The PDK used here is ASAP7 with modified .lib files: the timing, capacitance and power values were changed, while the .lef, .gds and wire RC files are unchanged. All results below are for the modified .lib, and differ from what the original PDK gives.

$ cat src/rtl/l2_bus_pkg.sv
// Shared types and defaults for the two-port L2 bus arbiter.
package l2_bus_pkg;

   typedef enum logic [1:0] {
      ARB_IDLE = 2'd0,
      ARB_OWN0 = 2'd1,
      ARB_OWN1 = 2'd2
   } arb_state_t;

   localparam int PORT_ICACHE = 0;
   localparam int PORT_DCACHE = 1;

   localparam int ADDR_W_DEF = 32;
   localparam int DATA_W_DEF = 32;

   // Index of the owning port for an owned state (ARB_OWN1 -> 1, otherwise 0).
   function automatic logic owner_of(arb_state_t s);
      return (s == ARB_OWN1);
   endfunction

endpackage

$ cat src/rtl/l2_arb_rr_pick.sv
// Combinational round-robin picker: keeps a requesting owner, otherwise
// grants the sole requester, or on a tie the port that did not own last.
module l2_arb_rr_pick
   import l2_bus_pkg::*;
(
   input  logic [1:0] req,
   input  logic       last_owner,
   input  logic       cur_valid,
   input  logic       cur_owner,
   output logic       next_owner,
   output logic       next_valid
);

   // Pick the next bus owner from the current requests.
   always_comb begin
      next_owner = 1'b0;
      next_valid = 1'b0;
      if (cur_valid && req[cur_owner]) begin
         next_owner = cur_owner;
         next_valid = 1'b1;
      end else begin
         case (req)
            2'b01: begin
               next_owner = 1'(PORT_ICACHE);
               next_valid = 1'b1;
            end
            2'b10: begin
               next_owner = 1'(PORT_DCACHE);
               next_valid = 1'b1;
            end
            2'b11: begin
               next_owner = ~last_owner;
               next_valid = 1'b1;
            end
            default: begin
               next_owner = 1'b0;
               next_valid = 1'b0;
            end
         endcase
      end
   end

endmodule

$ cat src/rtl/l2_bus_arbiter_2port.sv
// Two-port L2 bus arbiter: I-cache (port 0) and D-cache (port 1) share one
// synchronous L2 port. Ownership is round-robin and held for as long as the
// owner keeps mem_en high, so multi-beat fills and write-throughs stay whole.
module l2_bus_arbiter_2port
   import l2_bus_pkg::*;
#(
   parameter int ADDR_W   = ADDR_W_DEF,
   parameter int DATA_W   = DATA_W_DEF,
   parameter int MAX_HOLD = 16
) (
   input  logic              clk,
   input  logic              rst,
   input  logic              p0_mem_en,
   input  logic              p0_mem_wr_en,
   input  logic [ADDR_W-1:0] p0_addr,
   input  logic [DATA_W-1:0] p0_wr_data,
   output logic              p0_rd_granted,
   output logic              p0_wr_granted,
   input  logic              p1_mem_en,
   input  logic              p1_mem_wr_en,
   input  logic [ADDR_W-1:0] p1_addr,
   input  logic [DATA_W-1:0] p1_wr_data,
   output logic              p1_rd_granted,
   output logic              p1_wr_granted,
   output logic [DATA_W-1:0] rd_data,
   output logic              l2_en,
   output logic              l2_wr_en,
   output logic [ADDR_W-1:0] l2_addr,
   output logic [DATA_W-1:0] l2_wr_data,
   input  logic [DATA_W-1:0] l2_rd_data,
   output logic              hold_timeout
);

   localparam int CNT_W = $clog2(MAX_HOLD + 1);
   localparam logic [CNT_W-1:0] CNT_MAX = CNT_W'(MAX_HOLD);

   arb_state_t       state;
   arb_state_t       state_next;
   logic             last_owner;
   logic [CNT_W-1:0] hold_cnt;
   logic [CNT_W-1:0] hold_cnt_next;
   logic             timeout_set;
   logic             owner_change;
   logic             other_req;
   logic             cur_valid;
   logic             cur_owner;
   logic             pick_owner;
   logic             pick_valid;

   assign cur_valid = (state != ARB_IDLE);
   assign cur_owner = owner_of(state);

   l2_arb_rr_pick u_pick (
      .req        ({p1_mem_en, p0_mem_en}),
      .last_owner (last_owner),
      .cur_valid  (cur_valid),
      .cur_owner  (cur_owner),
      .next_owner (pick_owner),
      .next_valid (pick_valid)
   );

   // State, round-robin history, hold counter and sticky timeout registers.
   always_ff @(posedge clk or posedge rst) begin
      if (rst) begin
         state        <= ARB_IDLE;
         last_owner   <= 1'b1;
         hold_cnt     <= '0;
         hold_timeout <= 1'b0;
      end else begin
         state    <= state_next;
         hold_cnt <= hold_cnt_next;
         if (owner_change) begin
            last_owner <= pick_owner;
         end
         if (timeout_set) begin
            hold_timeout <= 1'b1;
         end
      end
   end

   // Next state, hold-count update and timeout detection.
   always_comb begin
      state_next    = ARB_IDLE;
      owner_change  = 1'b0;
      hold_cnt_next = '0;
      timeout_set   = 1'b0;
      other_req     = cur_owner ? p0_mem_en : p1_mem_en;
      if (pick_valid) begin
         state_next   = pick_owner ? ARB_OWN1 : ARB_OWN0;
         owner_change = !cur_valid || (pick_owner != cur_owner);
      end
      if (pick_valid && !owner_change) begin
         hold_cnt_next = (hold_cnt < CNT_MAX) ? hold_cnt + CNT_W'(1) : hold_cnt;
         timeout_set   = (hold_cnt_next == CNT_MAX) && other_req;
      end
   end

   // Grant decode and L2 steering from the owner's signals; all zero in IDLE.
   always_comb begin
      p0_rd_granted = 1'b0;
      p0_wr_granted = 1'b0;
      p1_rd_granted = 1'b0;
      p1_wr_granted = 1'b0;
      l2_en         = 1'b0;
      l2_wr_en      = 1'b0;
      l2_addr       = '0;
      l2_wr_data    = '0;
      case (state)
         ARB_OWN0: begin
            p0_rd_granted = !p0_mem_wr_en;
            p0_wr_granted = p0_mem_wr_en;
            l2_en         = p0_mem_en;
            l2_wr_en      = p0_mem_en & p0_mem_wr_en;
            l2_addr       = p0_addr;
            l2_wr_data    = p0_wr_data;
         end
         ARB_OWN1: begin
            p1_rd_granted = !p1_mem_wr_en;
            p1_wr_granted = p1_mem_wr_en;
            l2_en         = p1_mem_en;
            l2_wr_en      = p1_mem_en & p1_mem_wr_en;
            l2_addr       = p1_addr;
            l2_wr_data    = p1_wr_data;
         end
         default: begin
            l2_en = 1'b0;
         end
      endcase
   end

   // Read data goes straight back to both caches; each qualifies it itself.
   assign rd_data = l2_rd_data;

endmodule

$ cat config.mk
export PLATFORM = asap7
export DESIGN_NAME = l2_bus_arbiter_2port
export DESIGN_NICKNAME = d
export VERILOG_FILES = /design/src/rtl/l2_bus_pkg.sv /design/src/rtl/l2_arb_rr_pick.sv /design/src/rtl/l2_bus_arbiter_2port.sv
export SDC_FILE = /design/constraint.sdc
export NUM_CORES = 1
export LEC_CHECK = 0
export BC_NLDM_LIB_FILES = /design/modified/asap7sc7p5t_AO_RVT_FF_nldm_211120.lib /design/modified/asap7sc7p5t_INVBUF_RVT_FF_nldm_220122.lib /design/modified/asap7sc7p5t_OA_RVT_FF_nldm_211120.lib /design/modified/asap7sc7p5t_SIMPLE_RVT_FF_nldm_211120.lib /design/modified/asap7sc7p5t_SEQ_RVT_FF_nldm_220123.lib
export BUFFER_PORTS_ARGS = -buffer_cell BUFx2_ASAP7_75t_R
export CAP_MARGIN = 20
export CORE_ASPECT_RATIO = 1.2
export CORE_MARGIN = 1
export CORE_UTILIZATION = 30
export CORNER = BC
export CTS_BUF_LIST = BUFx4_ASAP7_75t_R BUFx8_ASAP7_75t_R BUFx16f_ASAP7_75t_R
export DETAILED_ROUTE_END_ITERATION = 8
export GPL_TIMING_DRIVEN = 0
export PLACE_DENSITY = 0.82
export SYNTH_ARGS = -nofsm -noshare
export SYNTH_HDL_FRONTEND = slang
export SYNTH_SLANG_ARGS = --single-unit
$ cat constraint.sdc
# times in ps, capacitances in fF
create_clock -name clk -period 227 [get_ports clk]
set_input_delay 22.7 -clock clk [delete_from_list [all_inputs] [get_ports clk]]
set_output_delay 22.7 -clock clk [all_outputs]
set_load 2 [all_outputs]
$ cat asap7_excerpts/config.mk
# Some lines of asap7/config.mk
# A value set with ?= is a default, which the design's own settings replace.
export DONT_USE_CELLS          = *x1p*_ASAP7* *xp*_ASAP7*
export DONT_USE_CELLS          += SDF* ICG*
export IO_PLACER_H             ?= M4
export IO_PLACER_V             ?= M5
export PLACE_DENSITY ?= 0.60
export MIN_ROUTING_LAYER       ?= M2
export MIN_CLK_ROUTING_LAYER   ?= M4
export MAX_ROUTING_LAYER       ?= M7
$ cat asap7_excerpts/tech.lef
# Some lines of asap7/lef/asap7_tech_1x_201209.lef
LAYER M2
  TYPE ROUTING ;
  DIRECTION HORIZONTAL ;
  WIDTH 0.018 ;
  PITCH 0.045 0.036 ;
END M2
LAYER M3
  TYPE ROUTING ;
  DIRECTION VERTICAL ;
  PITCH 0.036 ;
  WIDTH 0.018 ;
END M3
LAYER M4
  TYPE ROUTING ;
  DIRECTION HORIZONTAL ;
  PITCH 0.048 ;
  WIDTH 0.024 ;
END M4
LAYER M5
  TYPE ROUTING ;
  DIRECTION VERTICAL ;
  PITCH 0.048 ;
  WIDTH 0.024 ;
END M5
LAYER M6
  TYPE ROUTING ;
  DIRECTION HORIZONTAL ;
  PITCH 0.064 ;
  WIDTH 0.032 ;
END M6
LAYER M7
  TYPE ROUTING ;
  DIRECTION VERTICAL ;
  PITCH 0.064 ;
  WIDTH 0.032 ;
  TYPE ROUTING ;
  DIRECTION VERTICAL ;
END M7
# Some lines of asap7/lef/asap7sc7p5t_28_R_1x_220121a.lef
SITE asap7sc7p5t
  CLASS CORE ;
  SIZE 0.054 BY 0.270 ;
END asap7sc7p5t
$ cat asap7_excerpts/setRC.tcl
# Some lines of asap7/setRC.tcl
# Resistance in kohm and capacitance in fF, per um of wire. Final timing uses extracted values instead.
set_layer_rc -layer M2 -resistance 4.62311E-02 -capacitance 1.84542E-01
set_layer_rc -layer M3 -resistance 3.63251E-02 -capacitance 1.53955E-01
set_layer_rc -layer M4 -resistance 2.03083E-02 -capacitance 1.89434E-01
set_layer_rc -layer M5 -resistance 1.93005E-02 -capacitance 1.71593E-01
set_layer_rc -layer M6 -resistance 1.18619E-02 -capacitance 1.76146E-01
set_layer_rc -layer M7 -resistance 1.25311E-02 -capacitance 1.47030E-01
set_wire_rc -signal -resistance 3.23151E-02 -capacitance 1.73323E-01
set_wire_rc -clock -resistance 5.13971E-02 -capacitance 1.44549E-01
$ cat asap7_excerpts/modified/cells.lib
/* Modified .lib (not the original ASAP7 values) */
/* Excerpt of the modified library that the flow read. It holds, for a selection of cell families,
   the type with the most instances after synthesis of the first run. It also covers part of the
   worst setup path after layout of the first run. Delay tables are given for some arcs of that
   path, cut to the rows and columns near its slews and loads. Of an arc's conditions, only those
   that set its delay on the path are kept. The other tables are samples, cut to their first index
   points. Units and nominal conditions, the same in each file, are given once. Other cells,
   attributes and tables are omitted. */
/* /design/modified/asap7sc7p5t_AO_RVT_FF_nldm_211120.lib (modified) */
library (asap7sc7p5t_AO_RVT_FF_nldm_211120) {
  delay_model : table_lookup;
  capacitive_load_unit (1,ff);
  leakage_power_unit : "1pW";
  time_unit : "1ps";
  voltage_unit : "1V";
  nom_voltage : 0.77;
  lu_table_template (delay_template_7x7_x1) {
    variable_1 : input_net_transition;
    variable_2 : total_output_net_capacitance;
  }
  power_lut_template (power_template_7x7_x1) {
    variable_1 : input_transition_time;
    variable_2 : total_output_net_capacitance;
  }
  cell (AO22x1_ASAP7_75t_R) {
    area : 0.13122;
    leakage_power () {
      value : 43.1266;
    }
    pin (Y) {
      direction : output;
      function : "(A1 * A2) + (B1 * B2)";
      timing () {
        related_pin : "B1";
        timing_sense : positive_unate;
        timing_type : combinational;
        when : "(!A1 * A2 * B2)";
        cell_fall (delay_template_7x7_x1) {
          index_1 ("10, 20");
          index_2 ("0.72, 1.44");
          values ( \
            "20.8476, 23.4006", \
            "24.26, 26.7881" \
          );
        }
      }
      internal_power () {
        related_pin : "B2";
        when : "(!A1 * !A2 * B1)";
        rise_power (power_template_7x7_x1) {
          index_1 ("5, 10, 20");
          index_2 ("0.72, 1.44, 2.88");
          values ( \
            "0.119134, 0.124005, 0.12929", \
            "0.115091, 0.119679, 0.125028", \
            "0.11151, 0.114578, 0.118928" \
          );
        }
      }
    }
    pin (A1) {
      direction : input;
      capacitance : 0.581169;
      rise_capacitance : 0.581169;
      fall_capacitance : 0.580842;
    }
    pin (A2) {
      direction : input;
      capacitance : 0.63153;
      rise_capacitance : 0.623777;
      fall_capacitance : 0.63153;
    }
    pin (B1) {
      direction : input;
      capacitance : 0.61528;
      rise_capacitance : 0.61528;
      fall_capacitance : 0.608012;
    }
    pin (B2) {
      direction : input;
      capacitance : 0.652581;
      rise_capacitance : 0.652581;
      fall_capacitance : 0.651773;
    }
  }
}
/* /design/modified/asap7sc7p5t_INVBUF_RVT_FF_nldm_220122.lib (modified) */
library (asap7sc7p5t_INVBUF_RVT_FF_nldm_211120) {
  lu_table_template (delay_template_7x7_x1) {
    variable_1 : input_net_transition;
    variable_2 : total_output_net_capacitance;
  }
  power_lut_template (power_template_7x7_x1) {
    variable_1 : input_transition_time;
    variable_2 : total_output_net_capacitance;
  }
  cell (BUFx2_ASAP7_75t_R) {
    area : 0.0729;
    leakage_power () {
      value : 60.885;
    }
    pin (Y) {
      direction : output;
      function : "A";
      internal_power () {
        related_pin : "A";
        rise_power (power_template_7x7_x1) {
          index_1 ("5, 10, 20");
          index_2 ("1.44, 2.88");
          values ( \
            "0.19827, 0.207318", \
            "0.192335, 0.200214", \
            "0.187297, 0.192801" \
          );
        }
      }
    }
    pin (A) {
      direction : input;
      capacitance : 0.582812;
      rise_capacitance : 0.582812;
      fall_capacitance : 0.582473;
    }
  }
  cell (BUFx6f_ASAP7_75t_R) {
    area : 0.1458;
    pin (Y) {
      direction : output;
      function : "A";
      timing () {
        related_pin : "A";
        timing_sense : positive_unate;
        timing_type : combinational;
        cell_fall (delay_template_7x7_x1) {
          index_1 ("10, 20, 40, 80");
          index_2 ("5.76, 11.52");
          values ( \
            "18.1308, 21.4715", \
            "21.8825, 25.162", \
            "27.3339, 30.7655", \
            "35.0093, 38.6998" \
          );
        }
      }
    }
    pin (A) {
      direction : input;
      capacitance : 1.34649;
      rise_capacitance : 1.34649;
      fall_capacitance : 1.34292;
    }
  }
  cell (INVx1_ASAP7_75t_R) {
    area : 0.04374;
    leakage_power () {
      value : 19.2436;
    }
    pin (Y) {
      direction : output;
      function : "!A";
      timing () {
        related_pin : "A";
        timing_sense : negative_unate;
        timing_type : combinational;
        cell_rise (delay_template_7x7_x1) {
          index_1 ("5, 10, 20");
          index_2 ("0.72, 1.44, 2.88");
          values ( \
            "5.19954, 7.1766, 11.048", \
            "6.6792, 8.86013, 12.7141", \
            "8.7732, 11.6701, 16.235" \
          );
        }
      }
    }
    pin (A) {
      direction : input;
      capacitance : 0.847808;
      rise_capacitance : 0.847761;
      fall_capacitance : 0.847808;
    }
  }
}
/* /design/modified/asap7sc7p5t_OA_RVT_FF_nldm_211120.lib (modified) */
library (asap7sc7p5t_OA_RVT_FF_nldm_211120) {
  lu_table_template (delay_template_7x7_x1) {
    variable_1 : input_net_transition;
    variable_2 : total_output_net_capacitance;
  }
  cell (OAI21x1_ASAP7_75t_R) {
    area : 0.11664;
    leakage_power () {
      value : 54.9448;
    }
    pin (Y) {
      direction : output;
      function : "(!A1 * !A2) + (!B)";
      timing () {
        related_pin : "A1";
        timing_sense : negative_unate;
        timing_type : combinational;
        cell_rise (delay_template_7x7_x1) {
          index_1 ("5, 10, 20");
          index_2 ("0.72, 1.44, 2.88");
          values ( \
            "9.14892, 11.448, 15.8964", \
            "10.9554, 13.2185, 17.6804", \
            "13.9703, 16.7694, 21.549" \
          );
        }
      }
    }
    pin (A1) {
      direction : input;
      capacitance : 1.69772;
      rise_capacitance : 1.69772;
      fall_capacitance : 1.67814;
    }
    pin (A2) {
      direction : input;
      capacitance : 1.47812;
      rise_capacitance : 1.47633;
      fall_capacitance : 1.47812;
    }
    pin (B) {
      direction : input;
      capacitance : 1.88908;
      rise_capacitance : 1.88823;
      fall_capacitance : 1.88908;
    }
  }
}
/* /design/modified/asap7sc7p5t_SIMPLE_RVT_FF_nldm_211120.lib (modified) */
library (asap7sc7p5t_SIMPLE_RVT_FF_nldm_250407) {
  lu_table_template (delay_template_7x7) {
    variable_1 : input_net_transition;
    variable_2 : total_output_net_capacitance;
  }
  cell (AND2x4_ASAP7_75t_R) {
    area : 0.1458;
    pin (Y) {
      direction : output;
      function : "(A * B)";
      timing () {
        related_pin : "A";
        timing_sense : positive_unate;
        timing_type : combinational;
        cell_fall (delay_template_7x7) {
          index_1 ("10, 20, 40");
          index_2 ("2.88, 5.76");
          values ( \
            "23.4765, 26.7569", \
            "28.3323, 31.6101", \
            "35.8461, 39.274" \
          );
        }
      }
    }
    pin (A) {
      direction : input;
      capacitance : 1.06059;
      rise_capacitance : 1.06059;
      fall_capacitance : 1.03934;
    }
    pin (B) {
      direction : input;
      capacitance : 1.02206;
      rise_capacitance : 1.02025;
      fall_capacitance : 1.02206;
    }
  }
  cell (AND3x1_ASAP7_75t_R) {
    area : 0.08748;
    cell_leakage_power : 64.4823;
    leakage_power () {
      value : 64.4823;
    }
    pin (Y) {
      direction : output;
      function : "(A * B * C)";
    }
    pin (A) {
      direction : input;
      capacitance : 0.614123;
      rise_capacitance : 0.613277;
      fall_capacitance : 0.614123;
    }
    pin (B) {
      direction : input;
      capacitance : 0.5757;
      rise_capacitance : 0.5757;
      fall_capacitance : 0.565199;
    }
    pin (C) {
      direction : input;
      capacitance : 0.606692;
      rise_capacitance : 0.606692;
      fall_capacitance : 0.595469;
    }
  }
  cell (NAND2x1_ASAP7_75t_R) {
    area : 0.08748;
    cell_leakage_power : 78.8646;
    leakage_power () {
      value : 78.8646;
    }
    pin (Y) {
      direction : output;
      function : "(!A) + (!B)";
      timing () {
        related_pin : "A";
        timing_sense : negative_unate;
        timing_type : combinational;
        cell_rise (delay_template_7x7) {
          index_1 ("5, 10, 20");
          index_2 ("0.72, 1.44, 2.88");
          values ( \
            "8.60798, 10.8305, 15.1507", \
            "10.4273, 12.6631, 17.0127", \
            "13.6467, 16.3069, 20.828" \
          );
        }
      }
    }
    pin (A) {
      direction : input;
      capacitance : 1.49978;
      rise_capacitance : 1.49978;
      fall_capacitance : 1.45298;
    }
    pin (B) {
      direction : input;
      capacitance : 1.50196;
      rise_capacitance : 1.49973;
      fall_capacitance : 1.50196;
    }
  }
  cell (OR5x1_ASAP7_75t_R) {
    area : 0.11664;
    cell_leakage_power : 34.486;
    leakage_power () {
      value : 34.486;
    }
    pin (Y) {
      direction : output;
      function : "(A) + (B) + (C) + (D) + (E)";
      timing () {
        related_pin : "A";
        timing_sense : positive_unate;
        timing_type : combinational;
        cell_rise (delay_template_7x7) {
          index_1 ("5, 10");
          index_2 ("0.72, 1.44, 2.88");
          values ( \
            "15.5129, 18.2845, 23.3142", \
            "17.4786, 20.2498, 25.2916" \
          );
        }
      }
    }
    pin (A) {
      direction : input;
      capacitance : 0.771582;
      rise_capacitance : 0.771582;
      fall_capacitance : 0.768993;
    }
    pin (B) {
      direction : input;
      capacitance : 0.71057;
      rise_capacitance : 0.695074;
      fall_capacitance : 0.71057;
    }
    pin (C) {
      direction : input;
      capacitance : 0.707845;
      rise_capacitance : 0.691597;
      fall_capacitance : 0.707845;
    }
    pin (D) {
      direction : input;
      capacitance : 0.708397;
      rise_capacitance : 0.690887;
      fall_capacitance : 0.708397;
    }
    pin (E) {
      direction : input;
      capacitance : 0.763843;
      rise_capacitance : 0.745217;
      fall_capacitance : 0.763843;
    }
  }
  cell (TIEHIx1_ASAP7_75t_R) {
    area : 0.04374;
    cell_leakage_power : 0.700525;
    leakage_power () {
      value : 0.700525;
    }
    pin (H) {
      direction : output;
      function : "1";
    }
  }
  cell (XOR2x1_ASAP7_75t_R) {
    area : 0.17496;
    cell_leakage_power : 128.712;
    leakage_power () {
      value : 128.712;
    }
    pin (Y) {
      direction : output;
      function : "(A * !B) + (!A * B)";
      timing () {
        related_pin : "A";
        timing_sense : non_unate;
        timing_type : combinational;
        cell_rise (delay_template_7x7) {
          index_1 ("5, 10, 20");
          index_2 ("0.72, 1.44");
          values ( \
            "14.558, 18.0913", \
            "16.5858, 20.1352", \
            "19.7204, 23.8229" \
          );
        }
      }
    }
    pin (A) {
      direction : input;
      capacitance : 2.29561;
      rise_capacitance : 2.29561;
      fall_capacitance : 2.2784;
    }
    pin (B) {
      direction : input;
      capacitance : 2.29084;
      rise_capacitance : 2.29084;
      fall_capacitance : 2.20795;
    }
  }
}
/* /design/modified/asap7sc7p5t_SEQ_RVT_FF_nldm_220123.lib (modified) */
library (asap7sc7p5t_SEQ_RVT_FF_nldm_220123) {
  lu_table_template (delay_template_7x7) {
    variable_1 : input_net_transition;
    variable_2 : total_output_net_capacitance;
  }
  power_lut_template (passive_power_template_7x1) {
    variable_1 : input_transition_time;
  }
  cell (DFFASRHQNx1_ASAP7_75t_R) {
    area : 0.37908;
    leakage_power () {
      value : 125.843;
    }
    pin (QN) {
      direction : output;
      function : "IQN";
      timing () {
        related_pin : "CLK";
        timing_sense : non_unate;
        timing_type : rising_edge;
        cell_fall (delay_template_7x7) {
          index_1 ("10, 20");
          index_2 ("0.72, 1.44, 2.88, 5.76");
          values ( \
            "43.7628, 48.2746, 55.5387, 66.6136", \
            "46.9853, 51.49, 58.764, 69.8395" \
          );
        }
      }
    }
    pin (CLK) {
      direction : input;
      capacitance : 0.488057;
      rise_capacitance : 0.488057;
      fall_capacitance : 0.487869;
      internal_power () {
        when : "(!D * !RESETN * !SETN * !QN)";
        rise_power (passive_power_template_7x1) {
          index_1 ("5, 10");
          values ( \
            "0.31443, 0.30988" \
          );
        }
      }
    }
    pin (D) {
      direction : input;
      capacitance : 0.604726;
      rise_capacitance : 0.604726;
      fall_capacitance : 0.601896;
    }
    pin (RESETN) {
      direction : input;
      capacitance : 0.778822;
      rise_capacitance : 0.778822;
      fall_capacitance : 0.776294;
    }
    pin (SETN) {
      direction : input;
      capacitance : 1.12953;
      rise_capacitance : 1.12725;
      fall_capacitance : 1.12953;
    }
    ff (IQN,IQNN) {
      clear : "!SETN";
      clocked_on : "CLK";
      next_state : "!D";
      preset : "!RESETN";
    }
  }
}
The following results are with the modified .lib, not the original.
After elaboration in Yosys (flattened, before gate mapping)

Index checks and enable logic that the tools add are counted.

Register bits: 9
Input port bits: 166
Output and inout port bits: 103
Logic and storage cells: 48

Add/subtract/negate cells: 1
Magnitude comparators: 2
Eq/ne operators: 7
Muxes and demuxes: 21
Bitwise logic cells: 3
Reductions and logical operators: 10

Operators with widths:

| operator                                                   | number |
|---|---|
| case mux 32 bit (2 select lines)                           | 2 |
| two-way mux 1 bit                                          | 12 |
| two-way mux 5 bit                                          | 2 |
| equality test 2 bit, second input constant                 | 3 |
| case mux 1 bit (2 select lines)                            | 3 |
| adder 5 x 1 -> 5 bit, second input constant                | 1 |
| equality test 5 bit, second input constant                 | 1 |
| less-than comparator 5 bit, second input constant          | 1 |
| equality test 2 x 1 -> 1 bit, second input constant        | 2 |
| zero test 1 bit                                            | 4 |
| two-way mux 2 bit                                          | 2 |
| logical AND 1 bit                                          | 3 |
| OR reduction 3 bit                                         | 1 |
| bitwise AND 1 bit                                          | 2 |
| less-than comparator 1 x 2 -> 1 bit, second input constant | 1 |
| nonzero test 2 bit                                         | 1 |
| logical OR 1 bit                                           | 1 |
| inequality test 1 bit                                      | 1 |
| inverter 1 bit                                             | 1 |

Depth between registers and ports, before layout

Gate-level depths: netlist of the first run.

Depth after elaboration: 11
Depth in mapped cells: 6
Mapped depth without buffers: 4

Modules after synthesis

A second synthesis of the first run with hierarchy kept.

Cells, all modules: 174
Area, all modules: 21.010 um^2

By module, submodules not included:

| module               | instances | cells each | area an instance (um^2) |
|---|---|---|---|
| l2_bus_arbiter_2port | 1         | 169        | 20.427 |
| l2_arb_rr_pick       | 1         | 5          | 0.583 |

Least setup slack after synthesis of the first run

Ideal clock, no wire load.

Kind: register to output
Start point: register state[1]
End point: output l2_addr[0]
Arrival time: 178.0 ps
Data required time: 204.3 ps
Slack: 26.3 ps
Cell stages (with the launch flop): 6
Path buffers: 2
Path through: DFFASRHQNx1 -> INVx2 -> AND2x4 -> BUFx4f -> BUFx3 -> AO22x1

Word-level cells in the longest chain between the ends: 2
Elaborated cells between the ends (all ways): 3

Ends and longest elaborated chain:

| item                                                                | RTL line                    | RTL |
|---|---|---|
| start, declared                                                     | l2_bus_arbiter_2port.sv:37  | `arb_state_t state;` |
| start signal, assigned                                              | l2_bus_arbiter_2port.sv:70  | `state <= state_next;` |
| equality test 2 bit or equality test 2 x 1 -> 1 bit (tied branches) | l2_bus_arbiter_2port.sv:108 | `case (state)` |
| case mux 32 bit (2 select lines) (*)                                | l2_bus_arbiter_2port.sv:108 |  |
| end, declared                                                       | l2_bus_arbiter_2port.sv:28  | `output logic [ADDR_W-1:0] l2_addr,` |

Every way passes the cells marked *; elsewhere a longest branch is shown, timed or not.

Final worst setup path of the first run

Start point: register state[0]
End point: output l2_addr[24]

Same word-level chain as after synthesis.

Use of the excerpt's cells after synthesis of the first run

Cells by type:

| library cell     | number | total area (um^2) |
|---|---|---|
| AO22x1           | 66     | 8.661 |
| BUFx2            | 36     | 2.624 |
| DFFASRHQNx1      | 9      | 3.412 |
| AND3x1           | 8      | 0.700 |
| INVx1            | 6      | 0.262 |
| AND2x4           | 3      | 0.437 |
| BUFx6f           | 3      | 0.437 |
| OAI21x1          | 3      | 0.350 |
| NAND2x1          | 3      | 0.262 |
| XOR2x1           | 1      | 0.175 |
| OR5x1            | 1      | 0.117 |
| TIEHIx1          | 1      | 0.044 |
| other types (14) | 28     | 2.829 |
| total            | 168    | 20.310 |

Slew, load and delay along the final worst setup path of the first run

Extracted parasitics: loads include the wires, and delays are computed at the effective capacitance, not at the whole load.

Kind: register to output
Launch clock arrival: 42.2 ps

Arc by arc:

| library cell | arc       | transitions  | wire delay to the input (ps) | slew at the input (ps) | output load (fF) | arc delay (ps) | arrival at the output (ps) |
|---|---|---|---|---|---|---|---|
| DFFASRHQNx1  | CLK -> QN | rise -> fall | 0.0                          | 12.0                   | 1.61             | 49.7           | 91.9 |
| BUFx6f       | A -> Y    | fall -> fall | 0.2                          | 23.3                   | 7.88             | 23.5           | 115.6 |
| AND2x4       | A -> Y    | fall -> fall | 0.9                          | 13.8                   | 5.03             | 27.5           | 144.0 |
| BUFx12f      | A -> Y    | fall -> fall | 0.6                          | 15.2                   | 13.28            | 20.6           | 165.2 |
| BUFx4f       | A -> Y    | fall -> fall | 2.2                          | 14.7                   | 4.20             | 20.4           | 187.8 |
| AO22x1       | B1 -> Y   | fall -> fall | 0.1                          | 10.8                   | 0.79             | 21.4           | 209.3 |
| BUFx2        | A -> Y    | fall -> fall | 0.1                          | 9.1                    | 2.26             | 19.3           | 228.6 |

Arrival time: 228.9 ps
Data required time: 204.3 ps
Slack: -24.6 ps

The following results are with the modified .lib, not the original.
==> PnR_summary.wiki, run 1 <==
{| class="wikitable"
! Metric !! Value
|-
| Status || complete, but fails checks
|-
| Synthesized area divided by synthesized cell count || 0.121 sq um
|-
| Data arrival time of the worst path || 229 ps
|-
| Least setup slack across all paths after layout || -24.6 ps
|-
| Worst clock skew || 1.01 ps
|-
| Top cell type's share of synthesized area || 42.6%
|-
| Fraction of layout cells with a size suffix above 1 || 76.1%
|-
| Pwr dens || 10600 nW/um^2
|-
| Kind of launch point of the worst setup path || flip-flop
|-
| Number of warning messages in the yosys log || 1
|-
| Cell type contributing the most total cell area after synthesis || AO22x1_ASAP7_75t_R
|-
| Final core occ || 66.6%
|-
| Fin crit period || 252 ps
|-
| Sequential share of the synthesized area || 16.8%
|-
| Largest net degree at the start of global routing || 11
|-
| Instance count of the mapped netlist || 168
|-
| TritonCTS clock tree || built
|-
| Average detailed-routed wire length per instance || 2.15 microns
|-
| Overall die area || 105 sq um
|-
| Number of CTS-inserted buffers || 3
|-
| Leak Pwr || 17.9 nW
|-
| Failing checks || setup timing
|-
| Relative slew slack || 82.2%
|-
| Synthesized flop and latch total || 9
|-
| Number of inserted diodes || 0
|-
| Maxcap violations || 0
|-
| Global-route wire length before repair || 1.51 mm
|-
| Layout overhead on the synthesized area || 118%
|-
| Slew at the pin closest to its max-slew limit || 57.0 ps
|-
| Leading cell types by total area after synthesis || AO22x1_ASAP7_75t_R, DFFASRHQNx1_ASAP7_75t_R, BUFx2_ASAP7_75t_R, AND3x1_ASAP7_75t_R, BUFx4f_ASAP7_75t_R
|-
| Timing-limited maximum frequency || 3980 MHz
|-
| Clk Latency, worst-skew pair || 42 ps
|-
| Path class of the lowest-slack min-delay path || primary input to flip-flop
|-
| Final GP Congestion || 0.582
|-
| Via count of the first global-routing pass || 3002
|-
| Routed wire length || 1.06 mm
|-
| Iteration-0 DRC Markers || 19
|-
| Number of levels the H-tree was split into || 1
|-
| Crit path kind || flip-flop to output port
|-
| Starting density of the core || 30.6%
|-
| Buffer levels on the longest clock path || 2
|-
| Leftover overflow at the end of global routing || 0
|-
| Total via count in the routed design || 2951
|-
| Power, Total || 0.469 mW
|-
| Remaining antenna violation count after routing || 0
|-
| Share of total power in the clock network || 11.9%
|-
| Number of clock sinks || 9
|-
| Worst slack after detailed placement || -5.92 ps
|-
| Fraction of power consumed by combinational cells || 76.0%
|-
| Final setup viols || 66
|-
| DRC errors left || 0
|-
| Number of hold-slack violations in the final timing report || 0
|-
| Hold Slack || 2.11 ps
|-
| Area inside the core boundary || 66.4 sq um
|-
| Required time of the critical path || 204 ps
|-
| Die height || 11.0 microns
|-
| Detailed placement HPWL || 910 microns
|-
| Netlist area before placement || 20.3 sq um
|-
| Sequential share of power || 12.0%
|-
| Sequential standard cell area || 3.41 sq um
|-
| Final Max Tran Viols || 0
|-
| Total Nets Final || 594
|-
| 1st-pass router iterations || 3
|-
| Final critical-path share of the clock period || 111%
|-
| Net load switching power || 0.183 mW
|-
| Average via count per standard cell || 5.99
|-
| RSZ-0062 raised after global routing || true
|-
| Number of filler instances in the final layout || 335
|-
| I/O pin count || 269
|-
| Clock transition at the registers of the reported paths || 12 ps
|-
| Std cell rows || 33
|-
| Setup crit end kind || output port
|-
| Cell chosen for the clock root || BUFx4_ASAP7_75t_R
|-
| Fraction of power spent switching nets || 39.0%
|-
| Die X-Extent || 9.51 microns
|-
| Total internal power || 0.287 mW
|-
| Worst VDD drop || 0.00227 V
|-
| Global-route usage over all layers || 11.5%
|-
| Maximum fanout along the worst path || 6
|-
| Multi-input gate area in the final layout || 12.5 sq um
|-
| Number of distinct library cell variants in the gate-level netlist after synthesis || 26
|-
| Count of input and output buffers || 235
|}
state kept, by name, summed over array words and instances, names as in the netlist:
name	cells
hold_cnt	5
hold_timeout	1
last_owner	1
state	2
kinds of logic after synthesis:
kind of cell    after synthesis  share of synthesized area (%)
compound gates               79                           49.5
flops                         9                           16.8
simple gates                 19                           9.33
other cells                   1                          0.215
buf+inv                      58                           22.5
xor+xnor                      2                           1.65
layout by cell type (no fill, tap or decap):
| cell type | count |
|---|---|
| AND2x2_ASAP7_75t_R | 2 |
| AND2x4_ASAP7_75t_R | 3 |
| AND3x1_ASAP7_75t_R | 8 |
| AND4x1_ASAP7_75t_R | 1 |
| AO21x1_ASAP7_75t_R | 5 |
| AO22x1_ASAP7_75t_R | 53 |
| AO22x2_ASAP7_75t_R | 13 |
| AO32x1_ASAP7_75t_R | 1 |
| AOI211x1_ASAP7_75t_R | 1 |
| AOI21x1_ASAP7_75t_R | 1 |
| BUFx12f_ASAP7_75t_R | 10 |
| BUFx2_ASAP7_75t_R | 221 |
| BUFx3_ASAP7_75t_R | 52 |
| BUFx4_ASAP7_75t_R | 5 |
| BUFx4f_ASAP7_75t_R | 1 |
| BUFx6f_ASAP7_75t_R | 11 |
| DFFASRHQNx1_ASAP7_75t_R | 9 |
| INVx1_ASAP7_75t_R | 6 |
| INVx2_ASAP7_75t_R | 1 |
| INVx4_ASAP7_75t_R | 2 |
| NAND2x1_ASAP7_75t_R | 3 |
| OA21x2_ASAP7_75t_R | 2 |
| OAI21x1_ASAP7_75t_R | 3 |
| OR3x2_ASAP7_75t_R | 1 |
| OR5x1_ASAP7_75t_R | 1 |
| TIEHIx1_ASAP7_75t_R | 9 |
| XNOR2x2_ASAP7_75t_R | 1 |
| XOR2x1_ASAP7_75t_R | 1 |
per-stage QoR:
stage	setup TNS [ps]	instances	instance area, sq um
2_1_floorplan	0	176	20.7
3_3_place_gp	-94.8	477	39.7
3_5_place_dp	-170	477	39.7
4_1_cts	-1263	492	43.2
5_1_grt	-1669	493	44.2
6_report	-1338	493	44.2
cell usage after synthesis:
library cell,number
BUFx3_ASAP7_75t_R,5
AO21x1_ASAP7_75t_R,5
AOI21x1_ASAP7_75t_R,1
BUFx2_ASAP7_75t_R,36
AND2x2_ASAP7_75t_R,2
TIEHIx1_ASAP7_75t_R,1
AO32x1_ASAP7_75t_R,1
AND2x4_ASAP7_75t_R,3
INVx2_ASAP7_75t_R,1
INVx1_ASAP7_75t_R,6
AO22x1_ASAP7_75t_R,66
OA21x2_ASAP7_75t_R,2
OR3x2_ASAP7_75t_R,1
NAND2x1_ASAP7_75t_R,3
INVx3_ASAP7_75t_R,1
OAI21x1_ASAP7_75t_R,3
XOR2x1_ASAP7_75t_R,1
INVx4_ASAP7_75t_R,1
AND3x1_ASAP7_75t_R,8
BUFx6f_ASAP7_75t_R,3
AOI211x1_ASAP7_75t_R,1
BUFx4f_ASAP7_75t_R,5
DFFASRHQNx1_ASAP7_75t_R,9
XNOR2x2_ASAP7_75t_R,1
AND4x1_ASAP7_75t_R,1
OR5x1_ASAP7_75t_R,1
worst paths after layout:
kind                              startpoint           end  slack [ps]  cells after the start
worst max-delay path                state[0]   l2_addr[24]         -25                      6
worst min-delay path               p1_mem_en      state[0]           2                      2
worst max register to register   hold_cnt[4]   hold_cnt[2]          32                      4
worst min register to register  hold_timeout  hold_timeout          54                      2
max in group asynchronous                rst    last_owner         189                      3
min in group asynchronous                rst   hold_cnt[1]           5                      3
routing by layer:
metal / GRT usage (%) / wire, microns / vias up
M7: 0 / 0 / -
M4: 9.91 / 243 / 123
M5: 5.52 / 92 / 0
M6: 0 / 0 / 0
M2: 20.1 / 287 / 1347
M1: - / - / 1114
M3: 21.4 / 437 / 367
power groups by stage:
stage	sequential (mW)	clock [mW]	combinational [mW]
floorplan	0.0575	0	0.164
global placement	0.0582	0	0.290
detailed placement	0.0584	0	0.293
CTS	0.0564	0.0566	0.341
global route	0.0569	0.0588	0.371
finish	0.0564	0.0561	0.357
worst max-delay path, cell delays in order, from the launching register on:
cell and delay, ps:
DFFASRHQNx1_ASAP7_75t_R 50, BUFx6f_ASAP7_75t_R 23, AND2x4_ASAP7_75t_R 28, BUFx12f_ASAP7_75t_R 21, BUFx4f_ASAP7_75t_R 20, AO22x1_ASAP7_75t_R 21, BUFx2_ASAP7_75t_R 19
cell type report:
class                           count  area share (%)
Multi-Input combinational cell    100            28.2
Clock buffer                        4           0.923
Buffer                             49            12.6
Sequential cell                     9            7.72
Tap cell                           66            4.35
Timing Repair Buffer              247            44.1
Inverter                            9            1.12
Tie cell                            9           0.890
timing repair:
| action | in CTS | in global routing |
|---|---|---|
| hold endpoints to repair | 9 | 0 |
| resized for setup | 80 | 21 |
| pin swaps | 2 | 1 |
| cloned | 3 | 1 |
| hold buffers | 1 | 0 |
| setup buffers | 7 | 0 |
| setup endpoints to repair | 66 | 67 |
Power figures use the tool's default switching activity.
==> run 2, diff against run 1 <==
--- a/config.mk
+++ b/config.mk
@@ -16,6 +16,7 @@
 export DETAILED_ROUTE_END_ITERATION = 8
 export GPL_TIMING_DRIVEN = 0
 export PLACE_DENSITY = 0.82
+export SKIP_CTS_REPAIR_TIMING = 1
 export SYNTH_ARGS = -nofsm -noshare
 export SYNTH_HDL_FRONTEND = slang
 export SYNTH_SLANG_ARGS = --single-unit
The following results are with the modified .lib, not the original.
==> run 2 against run 1 <==
Die area stayed put. Critical endpoint is now l2_addr[17]. Sequential share of layout area down 0.62 points. Fmax decreased by 3.8%. First-iteration DRC count is 37% higher. Sequential power about the same. Worst setup slack got worse by 9.8 ps. Worst hold slack improved by 0.086 ps. Final cell count is 1.2% higher. Largest power group unchanged. Routed wire length rose by 11%. Register-to-register slack barely moved. Cell area up 8.7%. Total power up 14%. The flow still finishes with violations (setup timing). Critical path type unchanged.
==> PnR_summary.wiki, run 2 (synthesized netlist as in run 1, its figures left out) <==
{| class="wikitable"
! Metric !! Value
|-
| Status || complete, but fails checks
|-
| Failing checks || setup timing
|-
| Via count of the first global-routing pass || 2897
|-
| Least setup slack across all paths after layout || -34.4 ps
|-
| Global-route wire length before repair || 1.44 mm
|-
| Maxcap violations || 0
|-
| Fraction of layout cells with a size suffix above 1 || 84.3%
|-
| Remaining antenna violation count after routing || 0
|-
| Largest net degree at the start of global routing || 11
|-
| Power, Total || 0.535 mW
|-
| Data arrival time of the worst path || 239 ps
|-
| Final critical-path share of the clock period || 115%
|-
| Std cell rows || 33
|-
| Worst VDD drop || 0.00229 V
|-
| I/O pin count || 269
|-
| Area inside the core boundary || 66.4 sq um
|-
| Multi-input gate area in the final layout || 13.0 sq um
|-
| Kind of launch point of the worst setup path || flip-flop
|-
| Number of buffer and inverter instances along the worst setup path || 4
|-
| Layout overhead on the synthesized area || 137%
|-
| Count of input and output buffers || 235
|-
| Starting density of the core || 30.6%
|-
| Slew at the pin closest to its max-slew limit || 56.9 ps
|-
| Fin crit period || 261 ps
|-
| Die height || 11.0 microns
|-
| Most common library cell in the layout ignoring fill and taps || BUFx2_ASAP7_75t_R
|-
| Buffer levels on the longest clock path || 2
|-
| Leftover overflow at the end of global routing || 0
|-
| Clk Latency, worst-skew pair || 42 ps
|-
| Required time of the critical path || 204 ps
|-
| Delay of the slowest cell on the worst path || 61 ps
|-
| Total via count in the routed design || 3084
|-
| Highest-count cells in the layout ignoring fill and taps || BUFx2_ASAP7_75t_R, AO22x2_ASAP7_75t_R, BUFx6f_ASAP7_75t_R
|-
| Final setup viols || 66
|-
| Total Nets Final || 600
|-
| Setup crit end kind || output port
|-
| Path class of the lowest-slack min-delay path || primary input to flip-flop
|-
| Cell area after placement || 39.7 sq um
|-
| Worst slack after detailed placement || -5.92 ps
|-
| Cell chosen for the clock root || BUFx4_ASAP7_75t_R
|-
| Worst clock skew || 1.00 ps
|-
| Sequential standard cell area || 3.41 sq um
|-
| Maximum fanout along the worst path || 6
|-
| Iteration-0 DRC Markers || 26
|-
| Relative slew slack || 82.2%
|-
| Number of inserted diodes || 0
|-
| Leak Pwr || 21.3 nW
|-
| Design area || 48.1 sq um
|-
| Most flop-heavy register || hold_cnt
|-
| RSZ-0062 raised after global routing || true
|-
| Global-route usage over all layers || 10.9%
|-
| Crit path kind || flip-flop to output port
|-
| Largest registers || hold_cnt (5), state (2)
|-
| Number of CTS-inserted buffers || 3
|-
| Final GP Congestion || 0.582
|-
| TritonCTS clock tree || built
|-
| Final Max Tran Viols || 0
|-
| Pwr dens || 11100 nW/um^2
|-
| Average via count per standard cell || 6.18
|-
| Average detailed-routed wire length per instance || 2.36 microns
|-
| Number of filler instances in the final layout || 295
|-
| Cell with the largest stage delay on the worst path || DFFASRHQNx1_ASAP7_75t_R
|-
| Top Family by Delay on Critical Path || buffers and inverters
|-
| Overall die area || 105 sq um
|-
| Die X-Extent || 9.51 microns
|-
| Critical path cell sequence || INVx2 > AND2x4 > BUFx12f > BUFx6f > AO22x1 > BUFx3
|-
| Number of hold-slack violations in the final timing report || 0
|-
| DRC errors left || 0
|-
| Number of flip-flops under the largest register name || 5
|-
| Number of standard cells in the final layout excluding fillers || 499
|-
| Routed wire length || 1.18 mm
|-
| Number of levels the H-tree was split into || 1
|-
| Timing-limited maximum frequency || 3830 MHz
|-
| Clock transition at the registers of the reported paths || 12 ps
|-
| Cell Count Post-Placement || 477
|-
| Detailed placement HPWL || 910 microns
|-
| Number of clock sinks || 9
|-
| 1st-pass router iterations || 4
|}
## run 2: cell count changes in the layout (fill, tap and decap cells not counted)
cell and delta:
BUFx2_ASAP7_75t_R -16, AO22x1_ASAP7_75t_R -34, AO22x2_ASAP7_75t_R +34, BUFx6f_ASAP7_75t_R +33
BUFx3_ASAP7_75t_R -14, BUFx12f_ASAP7_75t_R +4, BUFx4f_ASAP7_75t_R -1
## run 2: worst paths after layout
kind	startpoint	end	slack [ps]	cells past startpoint
worst max-delay path	state[1]	l2_addr[17]	-34	6
worst min-delay path	p1_mem_en	state[0]	2	2
worst max register to register	hold_cnt[4]	hold_cnt[2]	32	4
worst min register to register	hold_timeout	hold_timeout	54	2
max in group asynchronous	rst	last_owner	189	3
min in group asynchronous	rst	hold_cnt[1]	5	3
## run 2: layer usage
| metal | global-route usage (%) | up-vias | wire [microns] |
|---|---|---|---|
| M3 | 20.0 | 382 | 513 |
| M7 | 0 | - | 0 |
| M1 | - | 1126 | - |
| M2 | 18.4 | 1449 | 307 |
| M4 | 9.83 | 125 | 258 |
| M6 | 0 | 0 | 0 |
| M5 | 5.88 | 2 | 99 |
## run 2: stage by stage
step	util (%)	TNS (ps)	hold slack, ps
final	72.4	-1903	2.19
after detailed placement	59.8	-170	34.3
after CTS	60.4	-2931	-9.74
after global placement	59.8	-94.8	33.6
after global routing	72.4	-2237	2.76
after floorplan	-	0	16.6
## run 2: cell type report
cell class,instances,share of cell area [%]
Multi-Input combinational cell,100,27.0
Tie cell,9,0.819
Sequential cell,9,7.10
Inverter,9,1.03
Clock buffer,4,0.849
Tap cell,66,4.00
Timing Repair Buffer,253,46.7
Buffer,49,12.5
## run 2: power breakdown
part	switching (mW)	internal, mW	total, mW
Sequential	0.00604	0.0506	0.0567
Combinational	0.177	0.245	0.422
Clock	0.0197	0.0366	0.0563
## run 2: worst reg2reg max path: cells and delay by family (launching register included)
family	cells	stage delay, ps
buf+inv	1	13
xor+xnor	1	41
flops	1	69
simple gates	2	68
==> run 3, diff against run 2 <==
--- a/config.mk
+++ b/config.mk
@@ -15,7 +15,9 @@
 export CTS_BUF_LIST = BUFx4_ASAP7_75t_R BUFx8_ASAP7_75t_R BUFx16f_ASAP7_75t_R
 export DETAILED_ROUTE_END_ITERATION = 8
 export GPL_TIMING_DRIVEN = 0
-export PLACE_DENSITY = 0.82
+export PLACE_DENSITY = 0.84
+export REMOVE_ABC_BUFFERS = 1
+export SETUP_SLACK_MARGIN = 50.0
 export SKIP_CTS_REPAIR_TIMING = 1
 export SYNTH_ARGS = -nofsm -noshare
 export SYNTH_HDL_FRONTEND = slang
The following results are with the modified .lib, not the original.
==> run 3 against run 2 <==
The run still ends with setup timing unresolved. Sequential power is 1% higher. Non-clock buffer count is 74 lower. Via count is 5.9% lower. Combinational power is 22% lower. Die area stayed put. Clock power is 6.4% lower. Sequential cell count stayed put. Worst hold slack worse by 1.8 ps. Count of clock-buffer cells in the layout is 1 lower. Routed wire length is 3.3% lower. Critical path type unchanged. Largest cell class unchanged. Largest power group unchanged.
==> PnR_summary.wiki, run 3 (synthesized netlist as in run 1, its figures left out) <==
{| class="wikitable"
! Metric !! Value
|-
| Fraction of power consumed by combinational cells || 75.0%
|-
| Setup crit end kind || output port
|-
| Final GP Congestion || 0.600
|-
| Hold Crit Depth || 2
|-
| Std cell rows || 33
|-
| M3 Routed Length || 429 microns
|-
| Maximum fanout along the worst path || 8
|-
| Data arrival time of the worst path || 220 ps
|-
| 1st-pass router iterations || 3
|-
| M4 WL post-DR || 264 microns
|-
| Post-route M2 wirelength || 289 microns
|-
| Path class of the lowest-slack min-delay path || primary input to flip-flop
|-
| Reg2reg end || hold_cnt[1]
|-
| Cell area after placement || 33.4 sq um
|-
| Maxcap violations || 0
|-
| Number of clock sinks || 9
|-
| Hold Slack || 0.382 ps
|-
| Worst slack after detailed placement || -25.7 ps
|-
| Worst clock skew || 1.55 ps
|-
| Leftover overflow at the end of global routing || 0
|-
| Cell chosen for the clock root || BUFx4_ASAP7_75t_R
|-
| Kind of launch point of the worst setup path || flip-flop
|-
| Total internal power || 0.259 mW
|-
| Fraction of power spent switching nets || 41.2%
|-
| Timing-limited maximum frequency || 4120 MHz
|-
| Overall die area || 105 sq um
|-
| TritonCTS clock tree || built
|-
| Global-route usage over all layers || 10.2%
|-
| Most flop-heavy register || hold_cnt
|-
| DRC errors left || 0
|-
| Leak Pwr || 17.3 nW
|-
| Starting density of the core || 30.6%
|-
| Number of flip-flops under the largest register name || 5
|-
| Relative slew slack || 82.5%
|-
| Clock transition at the registers of the reported paths || 14 ps
|-
| Detailed placement HPWL || 800 microns
|-
| Design area || 39.8 sq um
|-
| Worst-case hold path end point || state[0]
|-
| Iteration-0 DRC Markers || 22
|-
| Routed wire length || 1.14 mm
|-
| Slack of the worst reg-to-reg path || 28 ps
|-
| Number of CTS-inserted buffers || 3
|-
| Pwr dens || 11100 nW/um^2
|-
| Total Negative Setup Slacks || -754 ps
|-
| Number of hold-slack violations in the final timing report || 0
|-
| Fin crit period || 243 ps
|-
| Final setup viols || 69
|-
| Average via count per standard cell || 6.58
|-
| Buffer levels on the longest clock path || 2
|-
| Worst VDD drop || 0.00203 V
|-
| Total via count in the routed design || 2902
|-
| Share of total power in the clock network || 11.9%
|-
| Number of inserted diodes || 0
|-
| Least setup slack across all paths after layout || -15.8 ps
|-
| Status || complete, but fails checks
|-
| Largest net degree at the start of global routing || 67
|-
| Fraction of layout cells with a size suffix above 1 || 70.9%
|-
| Die height || 11.0 microns
|-
| Via count of the first global-routing pass || 2560
|-
| Net load switching power || 0.182 mW
|-
| Final critical-path share of the clock period || 107%
|-
| Number of levels the H-tree was split into || 1
|-
| Sequential share of power || 13.0%
|-
| Slew at the pin closest to its max-slew limit || 56.1 ps
|-
| Largest registers || hold_cnt (5), state (2)
|-
| Most common library cell in the layout ignoring fill and taps || BUFx2_ASAP7_75t_R
|-
| Total Nets Final || 542
|-
| Area inside the core boundary || 66.4 sq um
|-
| RSZ-0062 raised after global routing || true
|-
| Reg2Reg Depth || 4
|-
| Worst Hold Launch || p1_mem_en
|-
| Average detailed-routed wire length per instance || 2.58 microns
|-
| Failing checks || setup timing
|-
| Die X-Extent || 9.51 microns
|-
| Layout overhead on the synthesized area || 95.8%
|-
| Crit path kind || flip-flop to output port
|-
| Highest-count cells in the layout ignoring fill and taps || BUFx2_ASAP7_75t_R, AO22x1_ASAP7_75t_R, BUFx3_ASAP7_75t_R
|-
| Count of input and output buffers || 204
|-
| Remaining antenna violation count after routing || 0
|-
| Required time of the critical path || 204 ps
|-
| Global-route wire length before repair || 1.33 mm
|-
| Power, Total || 0.441 mW
|-
| Final Max Tran Viols || 0
|-
| Clk Latency, worst-skew pair || 44 ps
|-
| I/O pin count || 269
|-
| Startpoint of the worst register-to-register path || state[0]
|}
-- run 3: cell count changes in the layout (fill, tap and decap cells not counted), sizes merged --
cell	delta
BUF	-75
AND2	+14
INV	+3
-- run 3: power groups by stage --
stage | Combinational, mW | Sequential [mW] | Clock [mW]
2_1_floorplan | 0.126 | 0.0608 | 0
3_3_place_gp | 0.241 | 0.0616 | 0
3_5_place_dp | 0.243 | 0.0618 | 0
4_1_cts | 0.243 | 0.0608 | 0.0522
5_1_grt | 0.342 | 0.0578 | 0.0543
6_report | 0.331 | 0.0574 | 0.0527
-- run 3: worst max-delay path, cell delays in order (launching register included) --
cell and delay (ps):
DFFASRHQNx1_ASAP7_75t_R 54, BUFx6f_ASAP7_75t_R 27, BUFx6f_ASAP7_75t_R 22, AND2x4_ASAP7_75t_R 27
AO22x1_ASAP7_75t_R 23, BUFx3_ASAP7_75t_R 18
-- run 3: worst max path at each step --
stage / start / endpoint / depth (start not counted)
floorplan: state[1] / hold_cnt[3] / 4
global placement: state[0] / l2_addr[17] / 4
detailed placement: state[0] / l2_addr[17] / 4
CTS: state[0] / l2_addr[17] / 4
global route: state[0] / l2_wr_data[21] / 5
finish: state[0] / l2_wr_data[21] / 5
-- run 3: layout make-up --
| class | instances | area [sq um] |
|---|---|---|
| timing repair buffer | 228 | 18.4 |
| fill | 332 | 26.6 |
| multi-input combinational | 114 | 14.6 |
| tap | 66 | 1.92 |
| inverter | 9 | 0.554 |
| clock buffer | 3 | 0.306 |
| tie | 9 | 0.394 |
| sequential | 9 | 3.41 |
| timing repair inverter | 2 | 0.175 |
| clock inverter | 1 | 0.0583 |
-- run 3: metrics by stage --
stage	instances	utilization (%)
floorplan	127	-
global placement	397	50.3
detailed placement	397	50.3
CTS	401	50.8
global route	441	59.9
finish	441	59.9
-- run 3: metal layers --
| metal | part of all wire, % | GRT usage (%) | vias to the layer above |
|---|---|---|---|
| M3 | 38 | 15.3 | 347 |
| M7 | 0 | 0 | - |
| M6 | 3.4 | 4.73 | 2 |
| M2 | 25 | 16.3 | 1344 |
| M4 | 23 | 11.6 | 150 |
| M5 | 10 | 5.80 | 34 |
| M1 | - | - | 1025 |
